==> config.mk <==
export PLATFORM = ihp-sg13g2
export DESIGN_NAME = fft32_seq_ctrl
export DESIGN_NICKNAME = d
export VERILOG_FILES = /design/src/rtl/fft32_seq_ctrl.sv
export SDC_FILE = /design/constraint.sdc
export NUM_CORES = 1
export LEC_CHECK = 0
export ABC_AREA = 1
export BUFFER_PORTS_ARGS = -buffer_cell sg13g2_buf_2
export CORE_AREA = 24 24 87 90
export DETAILED_ROUTE_END_ITERATION = 8
export DIE_AREA = 0 0 111 114
export PLACE_DENSITY = 0.68
export SLEW_MARGIN = 15
export SYNTH_ARGS = -nofsm -noshare
export SYNTH_HDL_FRONTEND = slang
export SYNTH_SLANG_ARGS = --single-unit
export TNS_END_PERCENT = 20
==> constraint.sdc <==
create_clock -name CLK -period 1.3 [get_ports CLK]
set_clock_uncertainty 0.1 [all_clocks]
set_input_delay 0.065 -clock CLK [delete_from_list [all_inputs] [get_ports CLK]]
set_output_delay 0.065 -clock CLK [all_outputs]
set_load 0.05 [all_outputs]
==> src/rtl/fft32_seq_ctrl.sv <==
// Sequencer for a streaming FFT core: loads a frame of samples, runs the
// butterfly pipeline for its latency, then unloads results in bit-reversed order.
module fft32_seq_ctrl #(
  parameter int p_points    = 32,
  parameter int p_addrBits  = 5,
  parameter int p_latency   = 4,
  parameter int p_bitRev    = 1,
  parameter int p_frameBits = 8
) (
  input  logic                   CLK,
  input  logic                   RST,
  input  logic                   i_start,
  input  logic                   i_abort,
  input  logic                   i_inValid,
  output logic                   o_inReady,
  output logic                   o_wrEn,
  output logic [p_addrBits-1:0]  o_wrAddr,
  output logic                   o_run,
  output logic [p_addrBits-1:0]  o_rdAddr,
  output logic                   o_outValid,
  input  logic                   i_outReady,
  output logic                   o_outLast,
  output logic                   o_busy,
  output logic                   o_frameDone,
  output logic [p_frameBits-1:0] o_frameCnt
);

  typedef enum logic [1:0] {
    IDLE,
    LOAD,
    COMPUTE,
    UNLOAD
  } state_t;

  localparam logic [p_addrBits-1:0] CNT_LAST = p_addrBits'(p_points - 1);
  localparam logic [p_addrBits-1:0] LAT_LAST = p_addrBits'(p_latency - 1);

  state_t                state_q;
  state_t                state_d;
  logic [p_addrBits-1:0] cnt_q;
  logic [p_addrBits-1:0] cnt_d;
  logic [p_addrBits-1:0] cnt_rev;
  logic                  frame_end;

  always_ff @(posedge CLK or negedge RST) begin
    if (!RST) begin
      state_q     <= IDLE;
      cnt_q       <= '0;
      o_frameDone <= 1'b0;
      o_frameCnt  <= '0;
    end else begin
      state_q     <= state_d;
      cnt_q       <= cnt_d;
      o_frameDone <= frame_end;
      if (frame_end)
        o_frameCnt <= o_frameCnt + 1'b1;
    end
  end

  always_comb begin
    state_d    = state_q;
    cnt_d      = cnt_q;
    frame_end  = 1'b0;
    o_inReady  = 1'b0;
    o_wrEn     = 1'b0;
    o_outValid = 1'b0;
    o_run      = 1'b0;
    unique case (state_q)
      IDLE: begin
        if (i_start) begin
          state_d = LOAD;
          cnt_d   = '0;
        end
      end
      LOAD: begin
        o_inReady = 1'b1;
        if (i_inValid) begin
          o_wrEn = 1'b1;
          cnt_d  = cnt_q + 1'b1;
          if (cnt_q == CNT_LAST) begin
            state_d = COMPUTE;
            cnt_d   = '0;
          end
        end
      end
      COMPUTE: begin
        o_run = 1'b1;
        cnt_d = cnt_q + 1'b1;
        if (cnt_q == LAT_LAST) begin
          state_d = UNLOAD;
          cnt_d   = '0;
        end
      end
      UNLOAD: begin
        o_outValid = 1'b1;
        if (i_outReady) begin
          cnt_d = cnt_q + 1'b1;
          if (cnt_q == CNT_LAST) begin
            state_d   = IDLE;
            cnt_d     = '0;
            frame_end = 1'b1;
          end
        end
      end
      default: begin
        state_d = IDLE;
        cnt_d   = '0;
      end
    endcase
    // Abort voids any handshake that coincides with it
    if (i_abort) begin
      state_d    = IDLE;
      cnt_d      = '0;
      frame_end  = 1'b0;
      o_inReady  = 1'b0;
      o_wrEn     = 1'b0;
      o_outValid = 1'b0;
    end
  end

  always_comb begin
    cnt_rev = '0;
    for (int b = 0; b < p_addrBits; b++)
      cnt_rev[b] = cnt_q[p_addrBits-1-b];
  end

  assign o_wrAddr  = cnt_q;
  assign o_rdAddr  = (p_bitRev != 0) ? cnt_rev : cnt_q;
  assign o_outLast = (state_q == UNLOAD) && (cnt_q == CNT_LAST);
  assign o_busy    = (state_q != IDLE);

endmodule

==> reports/metrics.csv, run 1 <==
metric,value,unit
status,finished clean,
CP Launch Point,o_wrAddr[0],
IO Port Bufs,30,
total placed cells including tap cells,143,
GRT overflow,0,
die span in x,111,um
final-layout fill cell count,237,
die area,12700,um^2
post-synth cell types,23,
RSZ-0062 raised after global routing,no,
nets,157,
worst slew pin tran,238,ps
CTS HTree Levels,2,
Post-Syn Area,1670,um^2
register area share after synthesis,0.470,
drt wl/cell,21.6,um
#FFs+latches synth,16,
Worst Path Buf+Inv,1,
setup TNS,0,ps
worst skew pair latency,190,ps
pins over their fanout limit,0,
CTS buffer count,5,
standard-cell rows,16,
final period utilization,0.889,
Num Clock Sinks,16,
fmax,865,MHz
vias in the first global route,820,
first-pass GRT wire length,5.17,mm
vias per cell,5.25,
final WL,3.22,mm
"Hold Vio Cnt, Final",0,
vias,782,
YS warnings,1,
hpwl dp,2.58,mm
Pleak,121,nW
iteration count of the initial detailed-routing pass,4,
GRT Util Overall,0.0388,
Max clock buf depth,2,
Final Instance Area,1980,um^2
critical path data required time,1130,ps
Area Growth Syn to Fin,18.7,%
Mapped Nets,122,
post-route insts no fill,149,
DR DRC count,0,
Worst R2R Start,state_q[0],
Placer Congestion,0.494,
R2R Setup Slk,150,ps
critical path startpoint category,flip-flop,
placed instance area,1920,um^2
PD cells,712,nW/um^2
worst-path cell chain,nand2_2 > nor3_2 > nand2_2 > nor3_2 > buf_4,
initial antenna violation count,0,
critical path's largest stage delay,240,ps
Post-Syn Area per Cell,14.4,um^2
clock-pin slew on the worst setup and hold paths,50,ps
hold_buf cts,0,
HP Start,i_abort,
Hold Path Class,in2reg,
Critical Path Fanout Max,6,
pin count of the biggest net entering global routing,9,
top cell type by total area after synthesis,dfrbpq_1,
Tmin final,1160,ps
CP Capture Type,output pin,
worst vdd ir,0.00539,V
root buffer cell,buf_2,
Setup Crit Path Kind,reg2out,
top cell type's share of synthesized area,0.470,
Initial Util,0.438,
core area,3800,um^2
Top Family by Delay on Critical Path,simple AND/OR/NAND/NOR gates,
initial DRC count,86,
Pwr Total,1.41,mW
final setup fails,0,
Final ANT Viol Nets,0,
CTS tree,built,
Pins Over Slew Limit,0,
share of layout cells above drive strength 1,0.336,
max-cap violation count,0,
cells after synthesis,116,
crit path DAT,990,ps
n_taps,0,
Rel. slew slack,0.905,
number of I/O pins,31,
die height,114,um
synth top area cells,"dfrbpq_1 47%, nand2_1 11%, xnor2_1 4.4%, inv_1 4.2%, nand3_1 3.8%",
Critical-path top delay cell,dfrbpq_1,
number of diodes,0,
## power breakdown
part / total [mW] / switching [mW] / internal, mW
Clock: 0.187 / 0.111 / 0.0760
Combinational: 0.441 / 0.312 / 0.128
Sequential: 0.782 / 0.0475 / 0.734
## worst reg2reg max path, stage by stage (launching register included)
cell	delay, ps
dfrbpq_1	230
inv_2	80
nor3_2	50
nand2b_1	40
nand2_1	50
nor2b_1	110
buf_1	180
inv_1	90
a21oi_1	70
nor2_1	40
## cells in the final DEF (no fill, tap or decap), drive strengths merged
| cell | instances |
|---|---|
| nand3 | 7 |
| nor2 | 9 |
| nor3 | 6 |
| inv | 15 |
| buf | 40 |
| nand3b | 1 |
| nor2b | 2 |
| a22oi | 1 |
| nand4 | 1 |
| xor2 | 2 |
| and2 | 1 |
| a21oi | 5 |
| dfrbpq | 16 |
| o21ai | 4 |
| nand2b | 3 |
| xnor2 | 5 |
| nand2 | 31 |
## Yosys cell counts, drive strengths merged
cell type and instances:
nand2 31, dfrbpq 16, inv 15, nor2 9
buf 7, nand3 7, nor3 6, a21oi 5
xnor2 5, o21ai 4, nand2b 3, nor2b 2
xor2 2, a22oi 1, and2 1, nand3b 1
nand4 1
## metrics by stage
step / utilization / worst slack (ps) / hold slack [ps]
2_1_floorplan: - / 29.1 / 62.0
3_3_place_gp: 0.504 / 153 / 193
3_5_place_dp: 0.504 / 139 / 196
4_1_cts: 0.516 / 110 / 26.2
5_1_grt: 0.521 / 1.17 / 39.4
6_report: 0.521 / 144 / 23.5
## per-layer routing
metal   global-route usage  vias up  wire, um
Metal3              0.0583        4      1330
Metal4                   0        0         7
Metal1                   -      442         -
Metal2               0.103      336      1890
Metal5                   0        -         0
## logic make-up after synthesis
kind of cell    share of synthesized area
flops                               0.470
simple gates                        0.318
xor+xnor                           0.0609
buf+inv                            0.0958
compound gates                     0.0555
## final cells by class
cell class / count / area, um^2 / share of cell area
inverter: 15 / 85.3 / 0.0431
sequential: 16 / 786 / 0.397
timing repair buffer: 35 / 332 / 0.168
clock buffer: 5 / 45.4 / 0.0229
multi-input combinational: 78 / 731 / 0.369
## worst paths after layout
| kind | endpoint | cells past startpoint |
|---|---|---|
| hold reg to reg | o_frameCnt[1] | 1 |
| min in group asynchronous | o_wrAddr[2] | 2 |
| hold / removal | state_q[0] | 4 |
| setup / recovery | o_outLast | 5 |
| setup reg to reg | o_wrAddr[1] | 9 |
| max in group asynchronous | o_frameCnt[1] | 2 |
## sequential cells by signal, summed over array words and instances (netlist names)
| name | flops |
|---|---|
| o_wrAddr | 5 |
| o_frameDone | 1 |
| o_frameCnt | 8 |
| state_q | 2 |
## repair_timing
item,4_1_cts,5_1_grt
setup endpoints to repair,0,3
setup buffers,0,1
resized for setup,0,2
Note: power is estimated with default switching activity, not from simulation.
==> run 2: changes to the inputs <==
- ABC_AREA: 1 -> default
- PLACE_DENSITY: 0.68 -> 0.67
==> reports/metrics.csv, run 2 <==
metric,value,unit,change
pins over their fanout limit,0,,unchanged
YS warnings,1,,unchanged
pin count of the biggest net entering global routing,9,,unchanged
CTS buffer count,5,,unchanged
Tmin final,1240,ps,+82.6 ps
GRT Util Overall,0.0392,,+0.000411
PD cells,479,nW/um^2,-33%
Num Clock Sinks,16,,unchanged
Rel. slew slack,0.870,,-0.0349
status,finished clean,,
final period utilization,0.952,,+0.0636
Setup Crit Path Kind,reg2reg,,
clock-pin slew on the worst setup and hold paths,50,ps,about the same
post-synth cell types,25,,+8.7%
"Hold Vio Cnt, Final",0,,unchanged
hpwl dp,2.75,mm,+6.6%
register area share after synthesis,0.484,,+0.0137
max-cap violation count,0,,unchanged
Largest register FFs,8,,unchanged
Mapped Nets,104,,-15%
Biggest register,o_frameCnt,,
Post-Syn Area per Cell,16.5,um^2,+15%
vias in the first global route,836,,+2.0%
nets,147,,-6.4%
n_taps,0,,unchanged
Synth Flop Type,dfrbpq_1,,
number of I/O pins,31,,unchanged
Area Growth Syn to Fin,25.1,%,
setup TNS,0,ps,unchanged
Seq. cell area,791,um^2,+0.69%
"commonest non-fill, non-tap cells in the layout","36 x buf_2, 13 x buf_1, 12 x dfrbpq_1",,
standard-cell rows,16,,unchanged
Pleak,118,nW,-2.6%
critical path startpoint category,flip-flop,,
Hold Path Class,in2reg,,
area occupied by multi-input gates,737,um^2,+0.74%
Placer Congestion,0.512,,+3.5%
cells after synthesis,98,,-16%
initial DRC count,27,,-69%
die height,114,um,unchanged
worst vdd ir,0.00257,V,-52%
worst skew pair latency,190,ps,about the same
iteration count of the initial detailed-routing pass,4,,unchanged
top cell type by total area after synthesis,dfrbpq_1,,
crit path DAT,1200,ps,+210 ps
WHS,65.9,ps,+42.5 ps
CP Capture Type,flip-flop,,
CTS tree,built,,
#FFs+latches synth,16,,unchanged
initial antenna violation count,0,,unchanged
GRT overflow,0,,unchanged
drt wl/cell,24.5,um,+13%
Final ANT Viol Nets,0,,unchanged
vias per cell,5.79,,+10%
top post-synthesis cells by count,"16 x dfrbpq_1, 9 x nand3_1, 8 x nor2_1",,
Pins Over Slew Limit,0,,unchanged
"commonest non-fill, non-tap cell in the layout",buf_2,,
Initial Util,0.426,,-0.0124
Max clock buf depth,2,,unchanged
number of diodes,0,,unchanged
root buffer cell,buf_2,,
first-pass GRT wire length,5.29,mm,+2.4%
Critical Path Fanout Max,6,,unchanged
critical path data required time,1270,ps,+140 ps
IO Port Bufs,30,,unchanged
CTS HTree Levels,2,,unchanged
vias,822,,+5.1%
most common cell in the netlist,dfrbpq_1,,
final WL,3.48,mm,+8.0%
synth top area cells,"dfrbpq_1 48%, xnor2_1 6.3%, nand3_1 5.0%, nand4_1 4.0%, nor2_1 3.6%",,
core area,3800,um^2,unchanged
final-layout fill cell count,233,,-1.7%
RSZ-0062 raised after global routing,no,,
die span in x,111,um,unchanged
final setup fails,0,,unchanged
DR DRC count,0,,unchanged
fmax,808,MHz,-6.7%
worst slew pin tran,325,ps,+87.5 ps
share of layout cells above drive strength 1,0.310,,-0.0257
die area,12700,um^2,unchanged
Post-Syn Area,1620,um^2,-2.8%
top cell type's share of synthesized area,0.484,,+0.0137
-- run 2: cell count changes in the layout (fill, tap and decap cells not counted), sizes merged, moves of 4 or more --
cell and change:
a21o +4, nor3 -4, a21oi -5, buf +11, and3 +4, nor4 +6
nand2 -25, nand4 +5, inv -9
-- run 2: path summary, 6_finish.rpt --
kind	endpoint	slack, ps	startpoint	cells after the start
worst max-delay path	o_wrAddr[1]	60	state_q[0]	4
worst min register to register	o_frameCnt[7]	200	o_frameCnt[7]	1
max in group asynchronous	state_q[0]	480	RST	3
min in group asynchronous	o_frameCnt[7]	330	RST	2
worst min-delay path	state_q[1]	70	i_inValid	4
worst max register to register	o_wrAddr[1]	60	state_q[0]	4
-- run 2: layout make-up --
| type | count | area share |
|---|---|---|
| multi-input cells | 68 | 0.363 |
| inverters | 6 | 0.0161 |
| clock buffers | 8 | 0.0331 |
| flip-flops and latches | 16 | 0.390 |
| repair buffers | 44 | 0.197 |
-- run 2: metrics by stage --
step | power, mW | cell area [um^2] | utilization | std cells | worst slack (ps)
2_1_floorplan | 0.735 | 1630 | - | 98 | 28.9
3_3_place_gp | 0.763 | 1920 | 0.505 | 132 | 137
3_5_place_dp | 0.765 | 1920 | 0.505 | 132 | 85.8
4_1_cts | 0.974 | 2010 | 0.528 | 141 | 35.1
5_1_grt | 0.998 | 2030 | 0.533 | 142 | 1.18
6_report | 0.970 | 2030 | 0.533 | 142 | 61.8
-- run 2: power by group --
part           total, mW  switching, mW  internal [mW]
clock network      0.213          0.111          0.102
logic             0.0840         0.0550         0.0290
registers          0.674        0.00488          0.669
total              0.970          0.171          0.799
-- run 2: cell families after synthesis --
family | Yosys count | share of synthesized area
AO/OA/AOI/OAI | 8 | 0.0559
XOR/XNOR | 8 | 0.0717
AND/OR/NAND/NOR | 50 | 0.305
flip-flops | 16 | 0.484
multiplexers | 2 | 0.0224
buffers and inverters | 14 | 0.0616
-- run 2: metal layers --
| metal | vias to the layer above | wire (um) | share of wire | global-route usage |
|---|---|---|---|---|
| Metal1 | 437 | - | - | - |
| Metal4 | 0 | 49 | 0.014 | 0 |
| Metal5 | - | 0 | 0 | 0 |
| Metal2 | 372 | 1680 | 0.48 | 0.0895 |
| Metal3 | 13 | 1750 | 0.50 | 0.0696 |
-- run 2: critical path, cell delays in order (launching register included) --
cell and delay (ps):
dfrbpq_1 250, mux2_1 210, o21ai_1 280, a21o_1 190, a21o_1 100
-- run 2: timing repair --
action                                  4_1_cts  5_1_grt
resized for setup                             2        2
pin swaps                                     0        2
endpoints found under the setup margin        1        2
cloned                                        0        0
setup buffers                                 0        1
hold buffers                                  1        0
endpoints found under the hold margin         3        0
==> run 3: changes to the inputs <==
- CELL_PAD_IN_SITES_DETAIL_PLACEMENT: default -> 0
- CELL_PAD_IN_SITES_GLOBAL_PLACEMENT: default -> 2
- CORE_AREA: 24 24 87 90 -> default
- CORE_ASPECT_RATIO: default -> 1.1
- CORE_MARGIN: default -> 24
- CORE_UTILIZATION: default -> 32
- DIE_AREA: 0 0 111 114 -> default
- PLACE_DENSITY: 0.67 -> default
- PLACE_DENSITY_LB_ADDON: default -> 0.1
- SLEW_MARGIN: 15 -> default
==> reports/metrics.csv, run 3 (same netlist as run 2, synthesis figures left out) <==
metric,value,unit,change
Worst path depth,7,,+3
Worst Path Buf+Inv,3,,+3
post-CTS setup buffers,0,,unchanged
share of layout cells above drive strength 1,0.310,,unchanged
number of diodes,0,,unchanged
n_taps,0,,unchanged
worst skew pair latency,190,ps,about the same
worst slew pin tran,265,ps,-59.9 ps
fmax,803,MHz,-0.52%
die height,123,um,+7.6%
"commonest non-fill, non-tap cells in the layout","31 x buf_2, 14 x buf_1, 12 x dfrbpq_1",,
final-layout fill cell count,318,,+36%
Critical-path top delay cell,dlygate4sd3_1,,
status,finished clean,,
Placer Congestion,0.489,,-4.4%
number of I/O pins,31,,unchanged
critical path's largest stage delay,360,ps,+80 ps
setup TNS,0,ps,unchanged
critical path data required time,1270,ps,about the same
Rel. slew slack,0.894,,+0.0239
standard-cell rows,19,,+3
first-pass GRT wire length,5.52,mm,+4.3%
Initial Util,0.333,,-0.0927
fin util,0.421,,-0.112
critical path startpoint category,input pin,,
Biggest register,o_frameCnt,,
"Hold Vio Cnt, Final",0,,unchanged
nets,147,,unchanged
crit path DAT,1210,ps,about the same
iteration count of the initial detailed-routing pass,3,,-1
Critical Path Fanout Max,6,,unchanged
worst-path cell chain,dlygate4sd3_1 > buf_2 > nand2b_2 > nor4_2 > buf_1 > nand4_1 > xnor2_1,,
CTS tree,built,,
GRT overflow,0,,unchanged
PD cells,512,nW/um^2,+6.9%
worst vdd ir,0.00197,V,-23%
die area,14200,um^2,+12%
Pins Over Slew Limit,0,,unchanged
IO Port Bufs,30,,unchanged
CP Capture Type,flip-flop,,
routed length on Metal4,7,um,-86%
final period utilization,0.957,,+0.00494
initial DRC count,56,,+110%
CTS buffer count,5,,unchanged
final setup fails,0,,unchanged
Largest register FFs,8,,unchanged
vias in the first global route,811,,-3.0%
CTS HTree Levels,2,,unchanged
Pwr Total,1.05,mW,+7.9%
clock-pin slew on the worst setup and hold paths,40,ps,about the same
Pleak,183,nW,+55%
GRT Util Overall,0.0358,,-0.00344
max-cap violation count,0,,unchanged
initial antenna violation count,0,,unchanged
hpwl dp,2.91,mm,+5.9%
Hold Path Class,in2async,,
wl on Metal2,1.96,mm,+17%
Metal3 WL,1.62,mm,-7.4%
pin count of the biggest net entering global routing,9,,unchanged
drt wl/cell,25.3,um,+3.2%
vias per cell,5.78,,-0.12%
die span in x,116,um,+4.4%
Num Clock Sinks,16,,unchanged
Final ANT Viol Nets,0,,unchanged
vias,821,,-0.12%
Max clock buf depth,2,,unchanged
RSZ-0062 raised after global routing,yes,,
Tmin final,1240,ps,+6.42 ps
final WL,3.59,mm,+3.2%
DR DRC count,0,,unchanged
core area,4860,um^2,+28%
pins over their fanout limit,0,,unchanged
r2r worst-path depth,5,,+1
Top Family by Delay on Critical Path,buffers and inverters,,
root buffer cell,buf_4,,
Setup Crit Path Kind,in2reg,,
"commonest non-fill, non-tap cell in the layout",buf_2,,
Area Growth Syn to Fin,26.3,%,
==> run 3: cell types whose count changed in the layout (fill, tap and decap cells not counted) <==
cell,change
buf_1,+1
buf_2,-5
and3_2,+1
and3_1,-1
buf_4,+4
==> run 3: timing repair <==
| action | 4_1_cts | 5_1_grt |
|---|---|---|
| resized for setup | 2 | 2 |
| hold endpoints to repair | 2 | 0 |
| hold buffers | 1 | 0 |
| endpoints found under the setup margin | 1 | 3 |
| pin swaps | 0 | 0 |
==> run 3: worst paths after layout <==
check / from / to / slack (ps)
max: i_abort / o_frameCnt[7] / 60
min: RST / o_wrAddr[3] / 20
max reg2reg: o_wrAddr[3] / o_frameCnt[7] / 130
min reg2reg: o_frameCnt[7] / o_frameCnt[7] / 180
max in group asynchronous: RST / o_frameCnt[2] / 790
min in group CLK: i_inValid / state_q[1] / 60
==> run 3: area by class of cell <==
cell class	count	area (um^2)	area share
multi-input combinational	68	737	0.360
clock buffer	8	94.3	0.0461
timing repair buffer	44	392	0.191
inverter	6	32.7	0.0160
sequential	16	791	0.387
==> run 3: stage by stage <==
step | hold slack, ps | setup WS [ps] | cells | area (um^2)
final | 22.9 | 55.4 | 142 | 2050
after global routing | 17.4 | -15.8 | 142 | 2050
after CTS | 14.4 | 29.1 | 142 | 2040
after detailed placement | 132 | 121 | 133 | 1930
after global placement | 136 | 146 | 133 | 1930
after floorplan | 62.0 | 28.9 | 98 | 1630
==> run 3: per-layer routing <==
| metal | track usage | part of all wire |
|---|---|---|
| Metal5 | 0 | 0 |
| Metal4 | 0 | 0.0020 |
| Metal3 | 0.0573 | 0.45 |
| Metal2 | 0.0894 | 0.55 |
==> run 3: power by group <==
group          internal (mW)  switching (mW)  total (mW)
sequential             0.671         0.00468       0.676
clock                  0.167           0.119       0.286
combinational         0.0298          0.0549      0.0846
total                  0.868           0.179        1.05
